--- src/rtl/fifo_rd_rr_sched.sv ---
// fifo_rd_rr_sched: round-robin burst read scheduler merging CHAN_NUM FIFOs onto one tagged valid/ready stream
module fifo_rd_rr_sched #(
  parameter int CHAN_NUM   = 4,
  parameter int CHAN_W     = 2,
  parameter int DATA_WIDTH = 32,
  parameter int BURST_LEN  = 4
) (
  input  logic                           rd_clk,
  input  logic                           rd_rst,
  input  logic [CHAN_NUM-1:0]            chan_en_i,
  input  logic [CHAN_NUM-1:0]            empty_i,
  output logic [CHAN_NUM-1:0]            rd_en_o,
  input  logic [CHAN_NUM*DATA_WIDTH-1:0] rd_data_i,
  output logic                           out_valid,
  input  logic                           out_ready,
  output logic [DATA_WIDTH-1:0]          out_data,
  output logic [CHAN_W-1:0]              out_chan,
  output logic                           busy_o
);
  typedef enum logic [1:0] {IDLE, READ, LATCH, HOLD} state_t;
  state_t state, state_n;
  logic [CHAN_W-1:0] grant, last_grant, pick, idx;
  logic [7:0] beat_cnt;
  logic [CHAN_NUM-1:0] req, gmask;
  logic [DATA_WIDTH-1:0] sel_data;
  logic burst_end;
  assign req = chan_en_i & ~empty_i;
  assign gmask = CHAN_NUM'(1) << grant;
  assign busy_o = state != IDLE;
  assign burst_end = (beat_cnt + 8'd1 == 8'(BURST_LEN)) | empty_i[grant] | ~chan_en_i[grant];
  // descending scan so the closest requester after last_grant is the final assignment
  always_comb begin
    pick = '0;
    idx = '0;
    for (int i = CHAN_NUM; i >= 1; i--) begin
      idx = CHAN_W'((int'(last_grant) + i) % CHAN_NUM);
      if (req[idx]) pick = idx;
    end
  end
  always_comb begin
    sel_data = '0;
    for (int k = 0; k < CHAN_NUM; k++)
      if (grant == CHAN_W'(k)) sel_data = rd_data_i[k*DATA_WIDTH +: DATA_WIDTH];
  end
  always_comb begin
    state_n = state;
    rd_en_o = '0;
    case (state)
      IDLE:  state_n = |req ? READ : IDLE;
      READ: begin
        rd_en_o = gmask & ~empty_i;
        state_n = empty_i[grant] ? IDLE : LATCH;
      end
      LATCH: state_n = HOLD;
      HOLD:  state_n = !out_ready ? HOLD : burst_end ? IDLE : READ;
      default: state_n = IDLE;
    endcase
  end
  always_ff @(posedge rd_clk or posedge rd_rst)
    if (rd_rst) begin
      state <= IDLE;
      grant <= '0;
      last_grant <= CHAN_W'(CHAN_NUM - 1);
      beat_cnt <= '0;
      out_valid <= 1'b0;
      out_data <= '0;
      out_chan <= '0;
    end else begin
      state <= state_n;
      if (state == IDLE && |req) begin
        grant <= pick;
        beat_cnt <= '0;
      end
      if (state == READ && empty_i[grant]) last_grant <= grant;
      if (state == LATCH) begin
        out_data <= sel_data;
        out_chan <= grant;
        out_valid <= 1'b1;
      end
      if (state == HOLD && out_ready) begin
        out_valid <= 1'b0;
        beat_cnt <= beat_cnt + 8'd1;
        if (burst_end) last_grant <= grant;
      end
    end
endmodule

--- config.mk ---
export PLATFORM = asap7
export DESIGN_NAME = fifo_rd_rr_sched
export DESIGN_NICKNAME = d
export VERILOG_FILES = /design/src/rtl/fifo_rd_rr_sched.sv
export SDC_FILE = /design/constraint.sdc
export NUM_CORES = 1
export LEC_CHECK = 0
export BUFFER_PORTS_ARGS = -buffer_cell BUFx3_ASAP7_75t_R
export CORE_MARGIN = 2
export CORE_UTILIZATION = 54
export CORNER = TC
export DETAILED_ROUTE_END_ITERATION = 10
export PLACE_DENSITY = 0.95
export SLEW_MARGIN = 15
export SYNTH_ARGS = -nofsm -noshare
export SYNTH_HDL_FRONTEND = slang
export SYNTH_SLANG_ARGS = --single-unit
--- constraint.sdc ---
# times in ps, capacitances in fF
create_clock -name rd_clk -period 670 [get_ports rd_clk]
set_input_delay 67 -clock rd_clk [delete_from_list [all_inputs] [get_ports rd_clk]]
set_output_delay 67 -clock rd_clk [all_outputs]
set_load 3 [all_outputs]
==> results of run 1 <==
==> logic make-up after synthesis <==
family,count (synthesis),share of synthesized area [%]
other,1,0.08303
buffers and inverters,80,9.078
flip-flops,49,35.26
AO/OA/AOI/OAI,163,35.10
AND/OR/NAND/NOR,121,20.48
==> worst max-delay path, delay by kind of cell, from the launching register on <==
family,cells,cell delay [ps]
DFF,1,162
and+or+nand+nor,2,158
buffers and inverters,1,22
==> per-layer routing <==
layer,global-route usage (%),vias to the layer above,wire (um),share of wire (%)
M7,0,-,0,0
M6,0,0,0,0
M5,5.589,0,168,11
M4,3.351,138,191,12
M3,19.39,426,745,47
M2,18.33,2525,476,30
M1,-,1809,-,-
==> flip-flops by register name (all words and copies together), names as in the netlist <==
register	flops
out_valid	1
out_chan	2
grant	2
state	2
last_grant	2
out_data	32
beat_cnt	8
==> power by group through the flow <==
stage / Combinational (mW) / Sequential (mW) / Clock, mW
3_5_place_dp: 0.417 / 0.179 / 0
3_3_place_gp: 0.411 / 0.178 / 0
5_1_grt: 0.435 / 0.179 / 0.0461
4_1_cts: 0.418 / 0.176 / 0.0434
2_1_floorplan: 0.345 / 0.167 / 0
6_report: 0.417 / 0.176 / 0.0428
==> Yosys cell counts (2+ instances only) <==
library cell	count
AOI22x1	3
AND3x1	4
AO32x1	2
OAI21x1	4
BUFx6f	2
NAND2x1	31
OR3x1	10
AO222x2	4
AOI21x1	31
OA22x2	2
AO21x1	49
BUFx3	6
OA222x2	6
BUFx2	17
OA21x2	12
OR2x2	23
INVx1	52
AND2x2	44
DFFASRHQNx1	49
AOI211x1	2
OA211x2	43
AND4x1	3
NOR2x1	2
OAI22x1	2
==> layout make-up <==
type / instances / area (um2) / area share, %
Multi-Input combinational cell: 284 / 29.28 / 41.22
Clock inverter: 2 / 0.1604 / 0.2258
Tap cell: 70 / 2.041 / 2.874
Tie cell: 49 / 2.143 / 3.018
Timing Repair Buffer: 182 / 15.92 / 22.42
Sequential cell: 49 / 18.57 / 26.15
Inverter: 53 / 2.362 / 3.326
Clock buffer: 6 / 0.5395 / 0.7596
==> metrics by stage <==
step           hold WS [ps]  instances  util, %
2_1_floorplan         56.03        462        -
3_3_place_gp          57.70        687    76.13
3_5_place_dp          58.41        687    76.13
4_1_cts               27.97        695    76.89
5_1_grt               26.04        695    76.89
6_report              29.07        695    76.89
==> worst paths after layout <==
| path | from | to | slack, ps | depth (start not counted) |
|---|---|---|---|---|
| max in group asynchronous | rd_rst | last_grant[1] | 525 | 2 |
| hold reg to reg | out_data[19] | out_data[19] | 55 | 1 |
| setup reg to reg | grant[0] | last_grant[1] | 273 | 6 |
| setup / recovery | grant[0] | rd_en_o[3] | 193 | 3 |
| min in group asynchronous | rd_rst | out_data[26] | 47 | 2 |
| hold / removal | out_ready | state[1] | 29 | 3 |
==> cells in the final DEF (no fill, tap or decap), drive strengths merged <==
cell type and instances:
AO31 1, AOI211 2, AO22 1, INV 55, AND2 44, AND5 1
AO21 49, NOR2 3, AND4 3, OR2 23, OA211 43, AND3 4
AOI21 31, AO32 2, OA22 2, OR3 10, OAI22 2, TIEHI 49
OA21 12, AO221 1, AOI22 3, OA222 6, NAND2 32, OAI21 4
AO222 4, DFFASRHQN 49, BUF 188, OR4 1
==> impl_metrics.json, run 1 <==
{
  "pwr-share-comb_pct": 65.6,
  "grt_pass1_vias": 4522,
  "clk_pin_slew_ps": 47,
  "total_power_uw": 635.9,
  "dp_hpwl_um": 1282,
  "clk_latency_ps": 58,
  "vdd_drop_max_mv": 3.020,
  "synth_top_cell_by_area": "DFFASRHQNx1",
  "vias": 4898,
  "numCtsBuffers": 5,
  "synth_cell_types": 35,
  "fin_area_um2": 71.02,
  "tightest_slew_ps": 227.1,
  "numPortBuffers": 178,
  "fin_nets": 763,
  "clockRootBuffer": "BUFx2",
  "ys_seq_area_share_pct": 35.26,
  "die_x_um": 13.88,
  "start_kind": "register",
  "placed_cell_area_um2": 70.32,
  "path_cells": "NOR2x2, AND3x1, BUFx3",
  "synth_area_leaders": "DFFASRHQNx1 (35%), OA211x2 (9.5%), AO21x1 (8.1%)",
  "synthCells": 414,
  "synth_top_area_share_pct": 35.26,
  "syn_avg_cell_area_um2": 0.1272,
  "rsz0062_at_grt": "no",
  "fin_crit_sh_pct": 71.25,
  "die_y_um": 13.88,
  "cts_tree": "built",
  "syn_area_um2": 52.68,
  "drive_gt1_share_pct": 52.80,
  "initial_utilization_pct": 57.03,
  "crit_slowest_cell": "DFFASRHQNx1",
  "slew_headroom_pct": 29.04,
  "p_sw_share_pct": 42.58,
  "die_area_um2": 192.5,
  "drt_pass1_iterations": 4,
  "clock.fmax_mhz": 2095,
  "wl_per_cell_um": 2.276,
  "p_switching_uw": 270.8,
  "status": "finished, final reports clean",
  "gp_congestion": 0.5571,
  "place_ws_ps": 267.8,
  "leakage_nw": 55.91,
  "critPathMaxFanout": 35,
  "crit_required_ps": 603,
  "cts_max_path_buffers": 2,
  "cts_resized": 0,
  "wirelength_um": 1582,
  "synth-seq-cells": 49,
  "p_clk_share_pct": 6.7,
  "vias_per_cell": 7.047,
  "coreArea_um2": 92.36,
  "pin_count": 179,
  "grt_pass1_wl_um": 2374,
  "critPathMaxStageDelay_ps": 162,
  "slew_viol_final": 0,
  "cts_hold_buf": 0,
  "gr-total-overflow": 0,
  "arrival_ps": 410,
  "cts_sinks": 49,
  "cts_setup_buffers": 0,
  "ys.flop_type": "DFFASRHQNx1",
  "p_int_uw": 365.1,
  "synth_warnings": 1,
  "fillCellCount": 497,
  "setup_viol": 0,
  "grt_max_degree": 50,
  "drtIter0Drc": 91,
  "ant_nets": 0,
  "final_hold_viol_count": 0,
  "area_growth_pct": 34.82,
  "hold_path.class": "in -> reg",
  "synth-async-reset-ratio_pct": 100.0,
  "setup_tns_ps": 0,
  "seq_power_share_pct": 27.7,
  "track_usage_pct": 9.513,
  "antennaDiodeCount": 0,
  "fin_ws_ps": 192.6,
  "min_period_ps": 477.4,
  "endpoint_kind": "primary output",
  "rows": 35,
  "drc": 0,
  "max_cap_violations": 0,
  "path_class": "reg -> out",
  "power_per_cell_area_mw_per_mm2": 8954,
  "h-tree-depth": 2,
  "fin_worst_skew_ps": 7.184
}
(Power assumes the default switching activity.)
==> run 2, diff against run 1 <==
CORE_UTILIZATION = 45   (was 54)
PLACE_DENSITY = 0.87   (was 0.95)
clock period = 425 ps   (was 670 ps; I/O delays follow)
==> run 2 against run 1 <==
  * Worst hold slack got worse by 19 ps
  * Clock-buffer cell count grew 1
  * Critical path depth is 1 higher
  * Clock skew down 2.2 ps
  * Final cell count increased by 1.9%
  * Final area rose by 1.3%
  * Setup slack worse by 140 ps
  * Sequential cell count is the same
  * Core utilization decreased by 13 points
  * Largest cell class unchanged
  * Via count hardly changed
==> impl_metrics.json, run 2 (synthesis gave the netlist of run 1 again) <==
{
  "p_int_uw": 591.0,
  "rsz0062_at_grt": "no",
  "power_per_cell_area_mw_per_mm2": 14140,
  "tightest_slew_ps": 147.7,
  "gp_congestion": 0.5492,
  "vdd_drop_max_mv": 6.989,
  "drtIter0Drc": 104,
  "slew_headroom_pct": 53.86,
  "arrival_ps": 329,
  "vias": 4895,
  "drive_gt1_share_pct": 53.17,
  "grt_pass1_wl_um": 2364,
  "crit_required_ps": 383,
  "track_usage_pct": 8.422,
  "cts_max_path_buffers": 2,
  "antennaDiodeCount": 0,
  "area_growth_pct": 36.53,
  "fin_nets": 768,
  "wl_per_cell_um": 2.256,
  "pwr-share-comb_pct": 65.8,
  "initial_utilization_pct": 46.55,
  "setup_tns_ps": 0,
  "die_area_um2": 219.6,
  "die_x_um": 14.82,
  "critPathMaxFanout": 35,
  "pin_count": 179,
  "fin_worst_skew_ps": 4.974,
  "grt_pass1_vias": 4531,
  "max_cap_violations": 0,
  "gr-total-overflow": 0,
  "wirelength_um": 1597,
  "p_clk_share_pct": 7.9,
  "start_kind": "register",
  "drt_pass1_iterations": 4,
  "numPortBuffers": 178,
  "seq_power_share_pct": 26.3,
  "top_regs": "out_data (32), beat_cnt (8)",
  "drc": 0,
  "vias_per_cell": 6.914,
  "min_period_ps": 371.1,
  "final_hold_viol_count": 0,
  "clk_latency_ps": 60,
  "layout_commonest_cell": "BUFx3",
  "cts_sinks": 49,
  "largest_reg_flops": 32,
  "layout_common_cells": "BUFx3 (184), INVx1 (51), AO21x1 (49), DFFASRHQNx1 (49), TIEHIx1 (49)",
  "rows": 39,
  "dp_hpwl_um": 1322,
  "clk_pin_slew_ps": 30,
  "h-tree-depth": 2,
  "status": "finished, final reports clean",
  "p_switching_uw": 425.9,
  "endpoint_kind": "primary output",
  "clockRootBuffer": "BUFx4",
  "slew_viol_final": 0,
  "setup_viol": 0,
  "hold_path.class": "in -> reg",
  "numCtsBuffers": 5,
  "fin_crit_sh_pct": 87.32,
  "ant_nets": 0,
  "path_class": "reg -> out",
  "cts_tree": "built",
  "cts_resized": 0,
  "die_y_um": 14.82,
  "coreArea_um2": 113.2,
  "grt_max_degree": 43,
  "top_register": "out_data",
  "fin_util_pct": 63.56,
  "clock.fmax_mhz": 2695,
  "p_sw_share_pct": 41.88,
  "leakage_nw": 56.90
}
==> run 2: cell count changes in the layout (fill, tap and decap cells not counted), sizes merged <==
| cell | previous run | this run |
|---|---|---|
| BUF | 188 | 194 |
| INV | 55 | 54 |
==> run 2: power groups by stage <==
stage	Sequential [mW]	Clock, mW	Combinational, mW
after floorplan	0.264	0	0.544
after global placement	0.271	0	0.664
after detailed placement	0.272	0	0.671
after CTS	0.268	0.0818	0.673
after global routing	0.272	0.0845	0.700
final	0.268	0.0803	0.669
==> run 2: routing by layer <==
| metal | up-vias | routed length (um) | share of wire [%] | global-route usage [%] |
|---|---|---|---|---|
| M5 | 0 | 216 | 14 | 5.604 |
| M7 | - | 0 | 0 | 0 |
| M1 | 1819 | - | - | - |
| M2 | 2521 | 470 | 29 | 17.10 |
| M4 | 141 | 217 | 14 | 2.693 |
| M3 | 414 | 692 | 43 | 16.17 |
| M6 | 0 | 0 | 0 | 0 |
==> run 2: repair_timing <==
item	CTS	global route
hold buffers	2	0
setup buffers	0	0
setup endpoints to repair	0	0
endpoints found under the hold margin	8	0
==> run 2: critical path: stages, from the launching register on <==
cell	delay, ps
DFFASRHQNx1	77
BUFx3	47
NOR2x2	76
AND3x1	43
BUFx3	22
==> run 2: area by class of cell <==
| class | instances | area [um2] |
|---|---|---|
| inverters | 53 | 2.362 |
| flip-flops and latches | 49 | 18.57 |
| tie cells | 49 | 2.143 |
| multi-input cells | 284 | 29.28 |
| clock inverters | 1 | 0.1166 |
| repair buffers | 187 | 16.39 |
| well taps | 78 | 2.274 |
| clock buffers | 7 | 0.7873 |
| fillers | 578 | 41.23 |
==> run 2: stage by stage <==
stage          cell area, um2  total power [mW]  hold WS, ps  instances  setup slack (ps)
2_1_floorplan           54.78            0.8076        56.03        462             168.2
3_3_place_gp            70.87            0.9345        49.79        698             126.6
3_5_place_dp            70.87            0.9426        50.23        698             121.5
4_1_cts                 71.92             1.022        8.873        708             52.03
5_1_grt                 71.92             1.056        8.791        708             42.62
6_report                71.92             1.017        10.04        708             53.89
==> run 2: final timing paths <==
path / start / slack, ps / depth (start not counted) / endpoint
min in group asynchronous: rd_rst / 18 / 4 / out_data[21]
max reg2reg: grant[1] / 116 / 6 / out_data[9]
max in group asynchronous: rd_rst / 310 / 5 / beat_cnt[2]
max: grant[0] / 54 / 4 / rd_en_o[3]
min: out_ready / 10 / 3 / state[1]
min reg2reg: out_data[4] / 56 / 1 / out_data[4]
==> run 3, diff against run 2 <==
CELL_PAD_IN_SITES_DETAIL_PLACEMENT = 1   (was default)
CELL_PAD_IN_SITES_GLOBAL_PLACEMENT = 2   (was default)
CORE_UTILIZATION = 27   (was 45)
==> run 3 against run 2 <==
  * Clock skew is 0.83 ps lower
  * Sequential cell count stayed put
  * Die area grew 47%
  * Global-route usage is 1.6 points lower
  * Core utilization shrank 26 points
  * Register-to-register slack worse by 8 ps
  * Highest routed layer unchanged
  * Largest power group unchanged
  * Clock-buffer cell count stayed put
==> impl_metrics.json, run 3 (synthesis gave the netlist of run 1 again) <==
{
  "clk_pin_slew_ps": 28,
  "drtIter0Drc": 94,
  "numPortBuffers": 178,
  "wirelength_um": 1843,
  "max_cap_violations": 0,
  "crit_required_ps": 383,
  "die_area_um2": 322.8,
  "wl_per_cell_um": 2.528,
  "seq_power_share_pct": 26.3,
  "critPathBufInv": 2,
  "fillCellCount": 1228,
  "hold_path.class": "in -> async",
  "vdd_drop_max_mv": 2.561,
  "vias_per_cell": 6.763,
  "die_y_um": 17.97,
  "drc": 0,
  "final_hold_viol_count": 0,
  "fin_nets": 765,
  "rows": 51,
  "area_growth_pct": 37.31,
  "slew_viol_final": 0,
  "antennaDiodeCount": 0,
  "min_period_ps": 367.2,
  "endpoint_kind": "primary output",
  "path_delay_family": "simple AND/OR/NAND/NOR gates",
  "place_ws_ps": 111.6,
  "h-tree-depth": 2,
  "p_switching_uw": 434.2,
  "leakage_nw": 56.52,
  "die_x_um": 17.97,
  "clk_latency_ps": 59,
  "numCtsBuffers": 5,
  "critPathMaxFanout": 35,
  "fin_worst_skew_ps": 4.142,
  "worst_path_most_repeated_cell": "BUFx3",
  "grt_max_degree": 43,
  "layout_commonest_cell": "BUFx3",
  "rsz0062_at_grt": "no",
  "largest_reg_flops": 32,
  "cts_max_path_buffers": 2,
  "holdWs_ps": 0.3970,
  "setup_viol": 0,
  "gp_congestion": 0.5582,
  "power_per_cell_area_mw_per_mm2": 14130,
  "critPathMaxStageDelay_ps": 80,
  "layout_common_cells": "BUFx3 (183), INVx1 (50), AO21x1 (49), DFFASRHQNx1 (49), TIEHIx1 (49)",
  "p_clk_share_pct": 7.5,
  "coreArea_um2": 191.1,
  "total_power_mw": 1.022,
  "cts_sinks": 49,
  "clockRootBuffer": "BUFx4",
  "top_regs": "out_data (32), beat_cnt (8)",
  "fin_ws_ps": 57.83,
  "crit_slowest_cell": "NOR2x2",
  "ant_nets": 0,
  "p_int_uw": 587.8,
  "fin_area_um2": 72.33,
  "grt_pass1_wl_um": 2767,
  "arrival_ps": 325,
  "top_register": "out_data",
  "cts_resized": 0,
  "gr-total-overflow": 0,
  "path_cells": "BUFx3, NOR2x2, AND3x1, BUFx3",
  "tightest_slew_ps": 199.1,
  "slew_headroom_pct": 37.78,
  "worst-path-stages": 4,
  "path_class": "reg -> out",
  "setup_tns_ps": 0,
  "pwr-share-comb_pct": 66.2,
  "clock.fmax_mhz": 2724,
  "pin_count": 179,
  "cts_hold_buf": 0,
  "vias": 4930,
  "grt_pass1_vias": 4933,
  "p_sw_share_pct": 42.48,
  "dp_hpwl_um": 1486,
  "fin_crit_sh_pct": 86.39,
  "status": "finished, final reports clean",
  "cts_setup_buffers": 0,
  "reg2reg_depth": 6,
  "placed_cell_area_um2": 71.50,
  "cts_tree": "built",
  "track_usage_pct": 6.794,
  "initial_utilization_pct": 27.57,
  "drive_gt1_share_pct": 53.11,
  "drt_pass1_iterations": 4,
  "start_kind": "register"
}
## run 3: cell count changes in the layout (fill, tap and decap cells not counted), sizes merged
cell	before	now
BUF	194	191
## run 3: path summary, 6_finish.rpt
kind	start	to	slack [ps]
max	grant[0]	rd_en_o[3]	58
min	rd_rst	out_data[21]	0.4
max reg2reg	grant[0]	out_data[12]	108
min reg2reg	out_data[24]	out_data[24]	57
max in group asynchronous	rd_rst	out_data[31]	312
min in group rd_clk	out_ready	state[1]	10
## run 3: final cells by class
cell class                 count  area [um2]  area share [%]
tie                           49       2.143           2.963
inverter                      53       2.377           3.286
multi-input combinational    284       29.28           40.48
clock inverter                 1     0.07290          0.1008
clock buffer                   7      0.7582           1.048
timing repair buffer         184       16.15           22.33
sequential                    49       18.57           25.68
tap                          102       2.974           4.112
## run 3: power by group through the flow
stage | registers (mW) | logic (mW) | clock network [mW]
final | 0.269 | 0.676 | 0.0767
after global routing | 0.273 | 0.713 | 0.0829
after CTS | 0.270 | 0.685 | 0.0789
after detailed placement | 0.274 | 0.684 | 0
after global placement | 0.272 | 0.674 | 0
after floorplan | 0.264 | 0.544 | 0
## run 3: stage by stage
| stage | std cells | utilization, % |
|---|---|---|
| 2_1_floorplan | 462 | - |
| 3_3_place_gp | 721 | 37.42 |
| 3_5_place_dp | 721 | 37.42 |
| 4_1_cts | 729 | 37.85 |
| 5_1_grt | 729 | 37.85 |
| 6_report | 729 | 37.85 |
## run 3: layer usage
metal	global-route usage [%]	up-vias	wire, um
M1	-	1813	-
M2	13.00	2647	614
M3	12.98	330	817
M4	3.390	140	212
M5	4.137	0	198
M6	0	0	0
M7	0	-	0
